[src/rtl/pipe_pkg.sv]
// pipe_pkg: shared definitions for the inter-stage pipeline register.
//   PIPE_DATA_W / PIPE_CTRL_W : default payload widths
//   PS_EMPTY / PS_BUSY / PS_FULL : stage state encoding (also the occupancy)
package pipe_pkg;
   localparam int PIPE_DATA_W = 64;
   localparam int PIPE_CTRL_W = 8;

   // Encoding doubles as the held-entry count driven on level_o.
   localparam logic [1:0] PS_EMPTY = 2'd0;
   localparam logic [1:0] PS_BUSY  = 2'd1;
   localparam logic [1:0] PS_FULL  = 2'd2;
endpackage

[src/rtl/pipe_stage_skid_if.sv]
// pipe_stage_skid_if: handshake bundle of one pipeline boundary.
//   upstream   : flush_i, in_valid_i, in_ready_o, in_ctrl_i, in_data_i
//   downstream : out_valid_o, out_ready_i, out_ctrl_o, out_data_o, level_o
//   master = the environment driving the stage, slave = the stage itself.
interface pipe_stage_skid_if import pipe_pkg::*; #(
   parameter int DATA_W = PIPE_DATA_W,
   parameter int CTRL_W = PIPE_CTRL_W
);
   logic              flush_i;
   logic              in_valid_i;
   logic              in_ready_o;
   logic [CTRL_W-1:0] in_ctrl_i;
   logic [DATA_W-1:0] in_data_i;
   logic              out_valid_o;
   logic              out_ready_i;
   logic [CTRL_W-1:0] out_ctrl_o;
   logic [DATA_W-1:0] out_data_o;
   logic [1:0]        level_o;

   modport master (
      output flush_i, in_valid_i, in_ctrl_i, in_data_i, out_ready_i,
      input  in_ready_o, out_valid_o, out_ctrl_o, out_data_o, level_o
   );
   modport slave (
      input  flush_i, in_valid_i, in_ctrl_i, in_data_i, out_ready_i,
      output in_ready_o, out_valid_o, out_ctrl_o, out_data_o, level_o
   );
endinterface

[src/rtl/pipe_slot.sv]
// pipe_slot: one storage entry (control + data word) of a pipeline stage.
//   clk, rst_n : clock, async active-low clear
//   ld_i, d_i  : load enable and word to load
//   q_o        : held word
module pipe_slot #(
   parameter int W = 72
) (
   input  logic         clk,
   input  logic         rst_n,
   input  logic         ld_i,
   input  logic [W-1:0] d_i,
   output logic [W-1:0] q_o
);
   logic [W-1:0] slot_q;

   always_ff @(posedge clk or negedge rst_n) begin
      if (!rst_n)    slot_q <= '0;
      else if (ld_i) slot_q <= d_i;
   end

   assign q_o = slot_q;
endmodule

[src/rtl/pipe_stage_skid.sv]
// pipe_stage_skid: valid/ready pipeline register between two stages with
// stall, flush and an optional skid entry.
//   clk, rst : clock, async active-low reset
//   bus      : slave side of pipe_stage_skid_if (handshakes, payload, level)
// SKID_EN=1 gives two entries and an in_ready_o decoded only from state
// flops; SKID_EN=0 gives a single stall-able register with combinational
// ready.
module pipe_stage_skid import pipe_pkg::*; #(
   parameter int DATA_W  = PIPE_DATA_W,
   parameter int CTRL_W  = PIPE_CTRL_W,
   parameter bit SKID_EN = 1'b1
) (
   input  logic               clk,
   input  logic               rst,
   pipe_stage_skid_if.slave   bus
);
   localparam int W = DATA_W + CTRL_W;

   logic [1:0]   state_q, state_d;
   logic         in_hs, out_hs, in_ready, out_valid;
   logic         main_ld, skid_ld;
   logic [W-1:0] in_word, main_d, main_q, skid_q;

   assign out_valid = (state_q != PS_EMPTY);
   // Skid mode: no path from out_ready_i, which breaks the ready chain.
   assign in_ready  = SKID_EN ? (state_q != PS_FULL)
                              : (!out_valid | bus.out_ready_i);
   assign in_hs     = bus.in_valid_i & in_ready;
   assign out_hs    = out_valid & bus.out_ready_i;
   assign in_word   = {bus.in_ctrl_i, bus.in_data_i};

   always_comb begin
      state_d = state_q;
      main_ld = 1'b0;
      skid_ld = 1'b0;
      case (state_q)
         PS_EMPTY: if (in_hs) begin
            main_ld = 1'b1;
            state_d = PS_BUSY;
         end
         PS_BUSY: begin
            if (in_hs && out_hs) begin
               main_ld = 1'b1;
            end else if (in_hs && SKID_EN) begin
               skid_ld = 1'b1;
               state_d = PS_FULL;
            end else if (out_hs) begin
               state_d = PS_EMPTY;
            end
         end
         PS_FULL: if (out_hs) begin
            main_ld = 1'b1;       // skid entry advances to the head
            state_d = PS_BUSY;
         end
         default: state_d = PS_EMPTY;
      endcase
      // Flush wins over both handshakes; slots keep their stale words.
      if (bus.flush_i) begin
         state_d = PS_EMPTY;
         main_ld = 1'b0;
         skid_ld = 1'b0;
      end
   end

   always_ff @(posedge clk or negedge rst) begin
      if (!rst) state_q <= PS_EMPTY;
      else      state_q <= state_d;
   end

   // Only FULL refills the head from the skid entry; otherwise from input.
   assign main_d = (state_q == PS_FULL) ? skid_q : in_word;

   pipe_slot #(.W(W)) u_main (
      .clk(clk), .rst_n(rst), .ld_i(main_ld), .d_i(main_d), .q_o(main_q)
   );

   generate
      if (SKID_EN) begin : g_skid
         pipe_slot #(.W(W)) u_skid (
            .clk(clk), .rst_n(rst), .ld_i(skid_ld), .d_i(in_word), .q_o(skid_q)
         );
      end else begin : g_noskid
         assign skid_q = '0;
      end
   endgenerate

   assign bus.in_ready_o  = in_ready;
   assign bus.out_valid_o = out_valid;
   assign bus.out_ctrl_o  = out_valid ? main_q[W-1 -: CTRL_W] : '0;
   assign bus.out_data_o  = main_q[DATA_W-1:0];
   assign bus.level_o     = state_q;
endmodule

[src/flat_wrapper.sv]
// flat-port wrapper written by rule: the top's interface ports become plain ports
module pipe_stage_skid_flat import pipe_pkg::*;
#(
   parameter int DATA_W  = PIPE_DATA_W,
   parameter int CTRL_W  = PIPE_CTRL_W,
   parameter bit SKID_EN = 1'b1
)
  (clk, rst, bus_flush_i, bus_in_valid_i, bus_in_ctrl_i, bus_in_data_i, bus_out_ready_i, bus_in_ready_o, bus_out_valid_o, bus_out_ctrl_o, bus_out_data_o, bus_level_o);
  pipe_stage_skid_if #(.DATA_W(DATA_W), .CTRL_W(CTRL_W)) bus_i ();
  input  logic clk;
  input  logic rst;
  input wire logic [$bits(bus_i.flush_i)-1:0] bus_flush_i;
  input wire logic [$bits(bus_i.in_valid_i)-1:0] bus_in_valid_i;
  input wire logic [$bits(bus_i.in_ctrl_i)-1:0] bus_in_ctrl_i;
  input wire logic [$bits(bus_i.in_data_i)-1:0] bus_in_data_i;
  input wire logic [$bits(bus_i.out_ready_i)-1:0] bus_out_ready_i;
  output wire logic [$bits(bus_i.in_ready_o)-1:0] bus_in_ready_o;
  output wire logic [$bits(bus_i.out_valid_o)-1:0] bus_out_valid_o;
  output wire logic [$bits(bus_i.out_ctrl_o)-1:0] bus_out_ctrl_o;
  output wire logic [$bits(bus_i.out_data_o)-1:0] bus_out_data_o;
  output wire logic [$bits(bus_i.level_o)-1:0] bus_level_o;
  assign bus_i.flush_i = bus_flush_i;
  assign bus_i.in_valid_i = bus_in_valid_i;
  assign bus_i.in_ctrl_i = bus_in_ctrl_i;
  assign bus_i.in_data_i = bus_in_data_i;
  assign bus_i.out_ready_i = bus_out_ready_i;
  assign bus_in_ready_o = bus_i.in_ready_o;
  assign bus_out_valid_o = bus_i.out_valid_o;
  assign bus_out_ctrl_o = bus_i.out_ctrl_o;
  assign bus_out_data_o = bus_i.out_data_o;
  assign bus_level_o = bus_i.level_o;
  pipe_stage_skid #(.DATA_W(DATA_W), .CTRL_W(CTRL_W), .SKID_EN(SKID_EN)) u_core (.clk(clk), .rst(rst), .bus(bus_i));
endmodule
[config.mk]
export PLATFORM = asap7
export DESIGN_NAME = pipe_stage_skid_flat
export DESIGN_NICKNAME = d
export VERILOG_FILES = /design/src/rtl/pipe_pkg.sv /design/src/rtl/pipe_stage_skid_if.sv /design/src/rtl/pipe_slot.sv /design/src/rtl/pipe_stage_skid.sv /design/src/flat_wrapper.sv
export SDC_FILE = /design/constraint.sdc
export NUM_CORES = 1
export LEC_CHECK = 0
export ABC_AREA = 1
export BUFFER_PORTS_ARGS = -buffer_cell BUFx2_ASAP7_75t_R
export CAP_MARGIN = 20
export CORE_UTILIZATION = 52
export CORNER = BC
export DETAILED_ROUTE_END_ITERATION = 10
export GPL_TIMING_DRIVEN = 0
export PLACE_DENSITY = 0.78
export SLEW_MARGIN = 30
export SYNTH_ARGS = -nofsm -noshare
export SYNTH_HDL_FRONTEND = slang
export SYNTH_SLANG_ARGS = --single-unit
[constraint.sdc]
# times in ps, capacitances in fF
create_clock -name clk -period 186 [get_ports clk]
set_input_delay 37.2 -clock clk [delete_from_list [all_inputs] [get_ports clk]]
set_output_delay 37.2 -clock clk [all_outputs]
set_load 5 [all_outputs]
==> metrics.yaml, run 1 <==
run_status:
  violations: "setup timing"
  status: "complete, but fails checks"
critical_path:
  slowest_stage: "DFFASRHQNx1"
  rrSetupSlack_ps: -43
  timing.critical_path.required_ps: 233
  cpPeakStageDelay_ps: 42
  crit_chain: "BUFx6f > BUFx6f > BUFx6f > BUFx6f > AND4x1 > BUFx6f > BUFx12f > BUFx12f > BUFx12f > NAND3x1 > NAND2x1"
  start_kind: "register"
  crit_top_cell: "BUFx6f"
  crit_type: "register to register"
  r2r_cells: 11
  end_kind: "register"
  path_max_fanout: 8
  r2r_end: "u_core.g_skid.u_skid.q_o[24]"
  worstPathArrival_ps: 276
  reg2reg_from: "u_core.bus.level_o[1]"
  crit_start: "u_core.bus.level_o[1]"
drt:
  vias: 9962
  dr.pass1.iters: 4
  wl_um: 3220
  drc: 0
  via_per_inst: 6.59
  drt-initial-drc-count: 188
  drtAntennaViolNets: 0
  detail_route.wl_per_cell_um: 2.13
finish:
  final_area_sq_um: 193
  final.fill_count: 892
  antenna_cells: 0
  nets: 1464
  multi_input_area_sq_um: 67.9
  syn2layout_area_growth_pct: 55.5
  drive_above_1_share: 0.555
  final_cell_mix: "211 x BUFx2, 148 x NAND2x1, 146 x DFFASRHQNx1, 146 x TIEHIx1, 138 x BUFx3"
  final_common_cell: "BUFx2"
  stdcell_count: 1512
  seqCellArea_sq_um: 55.3
sta:
  finalHoldViolations: 0
  finClkSkew_ps: 3.61
  finalCriticalPeriod_ps: 229
  setup-violations-final: 157
  max_slew.worst_pin.slew_ps: 91.7
  rsz0062_at_grt: "true"
  slew_headroom: 0.713
  max_freq_mhz: 4370
  fin_crit_sh: 1.23
  slew_violations: 0
  layout_setup_ws_ps: -43.0
synthesis:
  ys_types: 20
  syn-mean-instance-area_sq_um: 0.142
  synth_area_sq_um: 124
  yosys.area.top_type: "DFFASRHQNx1"
  ys_seq_area_frac: 0.445
  ys_top_cells_by_area: "DFFASRHQNx1 45%, NAND2x1 15%, NAND3x1 9.3%, OAI21x1 6.9%, BUFx2 6.5%"
  yosysTopAreaCellShare: 0.445
  ys_ff_latch: 146
  synth_warnings: 1
  syn_inst: 878
clocking:
  cts_sinks: 146
  cts_buffer_depth: 2
  root_buffer: "BUFx4"
  clk_latency_ps: 63
  tritoncts: "done"
  clkTransAtPathRegs_ps: 14
  numCtsBuffers: 17
  htree_num_levels: 4
placement:
  placed_area_sq_um: 147
  dp_cells: 1290
  post-dp-hpwl_um: 1810
  gp_congestion: 0.564
  io_buffers: 152
floorplan:
  io_pins: 153
  coreArea_sq_um: 233
  initial_utilization: 0.534
  fp.dieH_um: 17.5
  rows: 56
  die_area_sq_um: 305
  die_width_um: 17.5
power:
  max-vdd-ir-drop_mv: 11.5
  p_per_area_mw_per_mm2: 31300
  leakage_nw: 123
grt:
  grt.overflow.total: 0
  track_usage: 0.110
  grt_max_degree: 49
  grt_pass1_wl_um: 4320
  grt_pass1_vias: 8734
min_path:
  hold_class: "input port to asynchronous set/reset pin"
flow_run:
  drv_cap: 0
registers in the layout, summed over array words and instances, names as in the netlist:
register and count:
u_core.g_skid.u_skid.q_o 72, u_core.bus.level_o 2, u_core.u_main.q_o 72
per-stage QoR:
stage                     hold WS [ps]  utilization  TNS, ps  power (mW)  setup slack, ps
after floorplan                   20.3            -     -537        3.54            -5.60
after global placement            45.0        0.628    -6630        3.93            -39.9
after detailed placement          39.9        0.632    -2235        3.96            -28.7
after CTS                         1.88        0.729    -2759        5.40            -38.3
after global routing              1.30        0.831    -4891        6.20            -49.0
final                             1.81        0.831    -4093        6.04            -43.0
final cells by class:
type / count / area share
Buffer: 123 / 0.0738
Clock buffer: 23 / 0.0227
Clock inverter: 9 / 0.00528
Inverter: 69 / 0.0210
Multi-Input combinational cell: 535 / 0.351
Sequential cell: 146 / 0.286
Tap cell: 112 / 0.0169
Tie cell: 146 / 0.0330
Timing Repair Buffer: 349 / 0.190
cell families after synthesis:
group           Yosys count  share of synthesized area
other cells               1                   0.000352
buf+inv                 198                      0.107
compound gates          236                      0.194
simple gates            297                      0.253
flops                   146                      0.445
how the worst max path moves through the flow:
stage | endpoint | cells after the start | slack [ps]
6_report | u_core.g_skid.u_skid.q_o[24] | 11 | -43
5_1_grt | u_core.g_skid.u_skid.q_o[24] | 11 | -49
4_1_cts | bus_in_ready_o | 7 | -38
3_5_place_dp | bus_in_ready_o | 6 | -29
3_3_place_gp | u_core.u_main.q_o[45] | 1 | -40
2_1_floorplan | u_core.u_main.q_o[10] | 7 | -6
where the power goes:
group	switching (mW)	internal, mW	leakage, nW	total (mW)
sequential	0.253	1.71	16.8	1.96
clock	0.505	0.683	4.75	1.19
combinational	1.47	1.42	101	2.89
total	2.23	3.81	123	6.04
worst max-delay path, delay by kind of cell (launching register included):
family	cells	cell delay, ps
buffers and inverters	8	120
AND/OR/NAND/NOR	3	44
flip-flops	1	42
cell usage after synthesis:
master and n:
AO21x1 80, AND3x1 1, OAI21x1 74, AND2x2 1, BUFx4f 8, BUFx2 111
OA21x2 72, BUFx6f 5, OR4x1 1, AND4x1 1, INVx4 2, BUFx3 5
DFFASRHQNx1 146, INVx1 67, NAND2x1 215, AOI21x1 10, TIEHIx1 1, NOR2x1 3
NAND2x2 3, NAND3x1 72
repair_timing:
item | in CTS | in global routing
setup buffers | 32 | 65
setup endpoints to repair | 170 | 221
gates cloned | 10 | 18
hold buffers | 76 | 1
pin swaps | 33 | 111
resized for setup | 176 | 380
endpoints found under the hold margin | 99 | 1
layer usage:
metal,vias to the layer above,share of wire,wire [um],track usage
M2,5561,0.31,999,0.246
M4,117,0.10,332,0.0282
M6,0,0,0,0
M7,-,0,0,0
M1,3577,-,-,-
M3,707,0.55,1770,0.231
M5,0,0.037,120,0.0342
Note: power is estimated with default switching activity, not from simulation.
==> run 2, diff against run 1 <==
- TNS_END_PERCENT: unset -> 5
==> run 2 against run 1 <==
Compared with the run above: the flow still finishes with violations (setup timing); wire length shrank 21%; first-iteration DRC count down 18%; hold slack got worse by 0.058 ps; final cell count down 6.8%; sequential cell count stayed put; global-route usage fell by 0.78 points; cell area decreased by 15%; clock skew increased by 1.2 ps; critical path depth decreased by 4; non-clock buffer count fell by 100; utilization fell by 13 points; fmax up 2.0%; highest routed layer unchanged.
==> metrics.yaml, run 2 (synthesis results as in run 1) <==
finish:
  drive_above_1_share: 0.376
  nets: 1362
  final_common_cell: "NAND2x1"
  stdcell_count: 1409
  antenna_cells: 0
  final.fill_count: 1183
  syn2layout_area_growth_pct: 32.1
  multi_input_area_sq_um: 55.6
  seqCellArea_sq_um: 55.3
  fin_util: 0.705
  final_cell_mix: "214 x NAND2x1, 211 x BUFx2, 146 x DFFASRHQNx1, 146 x TIEHIx1"
sta:
  layout_setup_ws_ps: -38.6
  holdWs_ps: 1.75
  finClkSkew_ps: 4.79
  finalCriticalPeriod_ps: 225
  max_freq_mhz: 4450
  fin_crit_sh: 1.21
  rsz0062_at_grt: "true"
  finalHoldViolations: 0
  max_slew.worst_pin.slew_ps: 142
  slew_violations: 0
  setup-violations-final: 157
  slew_headroom: 0.556
placement:
  io_buffers: 152
  gp_congestion: 0.543
  post-dp-hpwl_um: 1780
  dp_cells: 1289
critical_path:
  slowest_stage: "DFFASRHQNx1"
  crit_chain: "BUFx6f > INVx4 > NAND2x2 > BUFx6f > BUFx12f > BUFx12f > BUFx12f"
  end_kind: "output port"
  path_buf_inv: 6
  start_kind: "register"
  r2r_end: "u_core.g_skid.u_skid.q_o[26]"
  worstPathArrival_ps: 187
  crit_top_cell: "BUFx12f"
  timing.critical_path.required_ps: 149
  path_max_fanout: 3
  r2r_cells: 9
  cpPeakStageDelay_ps: 43
  critPathTopFamily: "buffers and inverters"
  crit_type: "register to output port"
  reg2reg_from: "u_core.bus.level_o[0]"
  rrSetupSlack_ps: -35
clocking:
  numCtsBuffers: 17
  htree_num_levels: 4
  cts_sinks: 146
  cts_buffer_depth: 2
  root_buffer: "BUFx4"
  clkTransAtPathRegs_ps: 15
  tritoncts: "done"
  clk_latency_ps: 63
power:
  clockPowerShare: 0.215
  p_per_area_mw_per_mm2: 32900
  leakage_nw: 87.7
  p_sw_mw: 1.93
  max-vdd-ir-drop_mv: 10.2
  pwr-share-comb: 0.429
  p_sw_frac: 0.357
  power.internal_mw: 3.47
  power_frac_seq: 0.356
floorplan:
  initial_utilization: 0.534
  die_width_um: 17.5
  rows: 56
  die_area_sq_um: 305
  fp.dieH_um: 17.5
  io_pins: 153
  coreArea_sq_um: 233
grt:
  grt_pass1_vias: 8347
  grt.overflow.total: 0
  grt_max_degree: 56
  track_usage: 0.103
  grt_pass1_wl_um: 4040
min_path:
  hold_start: "bus_in_data_i[60]"
  worstHoldPathCells: 4
  hold_class: "input port to register"
  min_to: "u_core.g_skid.u_skid.q_o[60]"
run_status:
  status: "complete, but fails checks"
  violations: "setup timing"
drt:
  drt-initial-drc-count: 154
  wl_um: 2550
  vias: 8946
  detail_route.wl_per_cell_um: 1.81
  drtAntennaViolNets: 0
  via_per_inst: 6.35
  dr.pass1.iters: 4
  drc: 0
flow_run:
  drv_cap: 0
==> run 2: stage by stage <==
step / total power [mW] / instance area, sq um / setup slack (ps) / setup TNS (ps)
after floorplan: 3.54 / 132 / -6.29 / -571
after global placement: 3.93 / 146 / -44.3 / -7098
after detailed placement: 3.95 / 147 / -37.3 / -2641
after CTS: 5.16 / 159 / -38.3 / -4105
after global routing: 5.56 / 164 / -44.9 / -5555
final: 5.40 / 164 / -38.6 / -4295
==> run 2: worst max-delay path by stage <==
stage	from	end	slack, ps	cells past startpoint
4_1_cts	u_core.bus.level_o[1]	bus_in_ready_o	-38	7
3_5_place_dp	u_core.bus.level_o[0]	bus_in_ready_o	-37	6
3_3_place_gp	rst	u_core.u_main.q_o[45]	-44	1
5_1_grt	u_core.bus.level_o[1]	bus_in_ready_o	-45	7
2_1_floorplan	u_core.bus.level_o[0]	u_core.u_main.q_o[10]	-6	7
6_report	u_core.bus.level_o[1]	bus_in_ready_o	-39	7
==> run 2: metal layers <==
layer / share of wire / wire, um / global-route usage
M7: 0 / 0 / 0
M6: 0 / 0 / 0
M5: 0.037 / 95 / 0.0288
M4: 0.098 / 250 / 0.0277
M3: 0.52 / 1320 / 0.211
M2: 0.35 / 884 / 0.236
==> run 2: power groups by stage <==
stage / clock (mW) / sequential, mW / combinational, mW
after global routing: 1.20 / 1.95 / 2.42
final: 1.16 / 1.92 / 2.32
after detailed placement: 0 / 1.94 / 2.00
after floorplan: 0 / 1.92 / 1.62
after global placement: 0 / 1.94 / 1.98
after CTS: 1.17 / 1.92 / 2.08
==> run 2: final cells by class <==
class	count	share of cell area
Clock buffer	21	0.0255
Buffer	129	0.0775
Clock inverter	10	0.00657
Tap cell	112	0.0199
Inverter	69	0.0195
Multi-Input combinational cell	533	0.339
Timing Repair Buffer	243	0.136
Sequential cell	146	0.337
Tie cell	146	0.0389
==> run 2: worst reg2reg max path: cells and delay by family (launching register included) <==
family / cells / stage delay (ps)
buf+inv: 6 / 114
flops: 1 / 46
simple gates: 3 / 45
==> run 2: timing repair <==
item | in CTS | in global routing
hold buffers | 76 | 5
pin swaps | 4 | 0
hold endpoints to repair | 115 | 5
setup buffers | 8 | 0
resized for setup | 37 | 212
setup endpoints to repair | 162 | 221
==> run 3, diff against run 2 <==
- SKIP_LAST_GASP: unset -> 1
==> run 3 against run 2 <==
Compared with the run above: the run still ends with setup timing unresolved; combinational power decreased by 9.1%; sequential share of layout area grew 0.39 points; via count is 1.3% higher; non-clock buffer count rose by 16; utilization down 0.81 points; clock power about the same; setup slack improved by 0.25 ps; total power decreased by 3.8%; sequential power barely moved; critical endpoint unchanged; largest cell class unchanged.
==> metrics.yaml, run 3 (synthesis results as in run 1) <==
floorplan:
  rows: 56
  fp.dieH_um: 17.5
  die_width_um: 17.5
  die_area_sq_um: 305
  initial_utilization: 0.534
  coreArea_sq_um: 233
  io_pins: 153
critical_path:
  start_kind: "register"
  timing.critical_path.required_ps: 149
  worstPathArrival_ps: 187
  crit_type: "register to output port"
  end_kind: "output port"
  path_max_fanout: 3
clocking:
  tritoncts: "done"
  root_buffer: "BUFx4"
  cts_sinks: 146
  htree_num_levels: 4
  clkTransAtPathRegs_ps: 15
  numCtsBuffers: 17
  clk_latency_ps: 63
  cts_buffer_depth: 2
finish:
  drive_above_1_share: 0.382
  final.fill_count: 1221
  final_common_cell: "BUFx2"
  syn2layout_area_growth_pct: 30.6
  antenna_cells: 0
  final_cell_mix: "331 x BUFx2, 211 x NAND2x1, 146 x DFFASRHQNx1, 146 x TIEHIx1, 80 x AO21x1"
  nets: 1379
drt:
  vias: 9060
  wl_m3_um: 1310
  via_per_inst: 6.35
  drt-initial-drc-count: 142
  dr_wl_m4_um: 261
  wl_m2_um: 906
  dr.pass1.iters: 4
  wl_um: 2580
  detail_route.wl_per_cell_um: 1.81
  drtAntennaViolNets: 0
  drc: 0
grt:
  grt_pass1_vias: 8347
  grt_pass1_wl_um: 4030
  grt_max_degree: 56
  grt.overflow.total: 0
  track_usage: 0.102
run_status:
  violations: "setup timing"
  status: "complete, but fails checks"
sta:
  max_slew.worst_pin.slew_ps: 139
  holdWs_ps: 1.79
  setup-violations-final: 166
  finalHoldViolations: 0
  slew_violations: 0
  slew_headroom: 0.566
  finalCriticalPeriod_ps: 224
  fin_crit_sh: 1.21
  layout_setup_ws_ps: -38.3
  max_freq_mhz: 4460
  rsz0062_at_grt: "true"
  finClkSkew_ps: 4.75
placement:
  post-dp-hpwl_um: 1780
  dp_slack_ps: -37.3
  io_buffers: 152
  gp_congestion: 0.543
power:
  leakage_nw: 86.0
  p_per_area_mw_per_mm2: 32000
  max-vdd-ir-drop_mv: 9.95
min_path:
  hold_class: "input port to register"
flow_run:
  drv_cap: 0
run 3: changes by cell type in the layout (fill, tap and decap cells not counted), sizes merged:
cell,previous run,this run
NAND2,218,219
BUF,393,409
run 3: repair_timing:
item,in CTS,in global routing
hold endpoints to repair,115,5
hold buffers,76,5
setup buffers,8,11
pin swaps,2,8
gates resized for setup,13,38
cloned,0,6
endpoints found under the setup margin,162,221
run 3: final timing paths:
check                                            start                      endpoint  slack [ps]  cells past startpoint
hold / removal                       bus_in_data_i[60]  u_core.g_skid.u_skid.q_o[60]           2                      4
max in group asynchronous                          rst         u_core.bus.level_o[1]         114                      4
setup reg to reg                 u_core.bus.level_o[0]  u_core.g_skid.u_skid.q_o[25]         -36                      9
min in group asynchronous                          rst   u_core.g_skid.u_skid.q_o[9]           8                      4
setup / recovery                 u_core.bus.level_o[1]                bus_in_ready_o         -38                      7
hold reg to reg            u_core.g_skid.u_skid.q_o[7]   u_core.g_skid.u_skid.q_o[7]          45                      2
run 3: where the power goes:
group	internal (mW)	switching [mW]	total, mW
clock network	0.661	0.498	1.16
logic	0.925	1.19	2.11
registers	1.71	0.206	1.92
run 3: metrics by stage:
| step | utilization | cell area [sq um] | instances | total power [mW] | setup TNS, ps |
|---|---|---|---|---|---|
| finish | 0.697 | 162 | 1426 | 5.19 | -4049 |
| CTS | 0.682 | 159 | 1404 | 5.15 | -4704 |
| detailed placement | 0.630 | 147 | 1289 | 3.95 | -2641 |
| global placement | 0.627 | 146 | 1287 | 3.93 | -7098 |
| floorplan | - | 132 | 1023 | 3.54 | -571 |
| global route | 0.697 | 162 | 1426 | 5.35 | -5275 |
run 3: layer usage:
metal / up-vias / share of wire / GRT usage
M7: - / 0 / 0
M3: 552 / 0.51 / 0.211
M6: 0 / 0 / 0
M4: 106 / 0.10 / 0.0276
M1: 3461 / - / -
M5: 4 / 0.038 / 0.0294
M2: 4937 / 0.35 / 0.234
run 3: critical path, cell delays in order (launching register included):
cell and delay (ps):
DFFASRHQNx1 43, BUFx6f 17, INVx4 6, NAND2x2 7, BUFx6f 13, BUFx12f 12
BUFx12f 12, BUFx12f 12
run 3: cell type report:
cell class	instances	area, sq um	area share
Sequential cell	146	55.3	0.341
Buffer	129	12.2	0.0755
Clock inverter	10	1.08	0.00665
Tie cell	146	6.39	0.0394
Clock buffer	21	4.18	0.0258
Inverter	69	3.11	0.0191
Multi-Input combinational cell	534	56.0	0.345
Tap cell	112	3.27	0.0201
Timing Repair Buffer	259	20.7	0.128
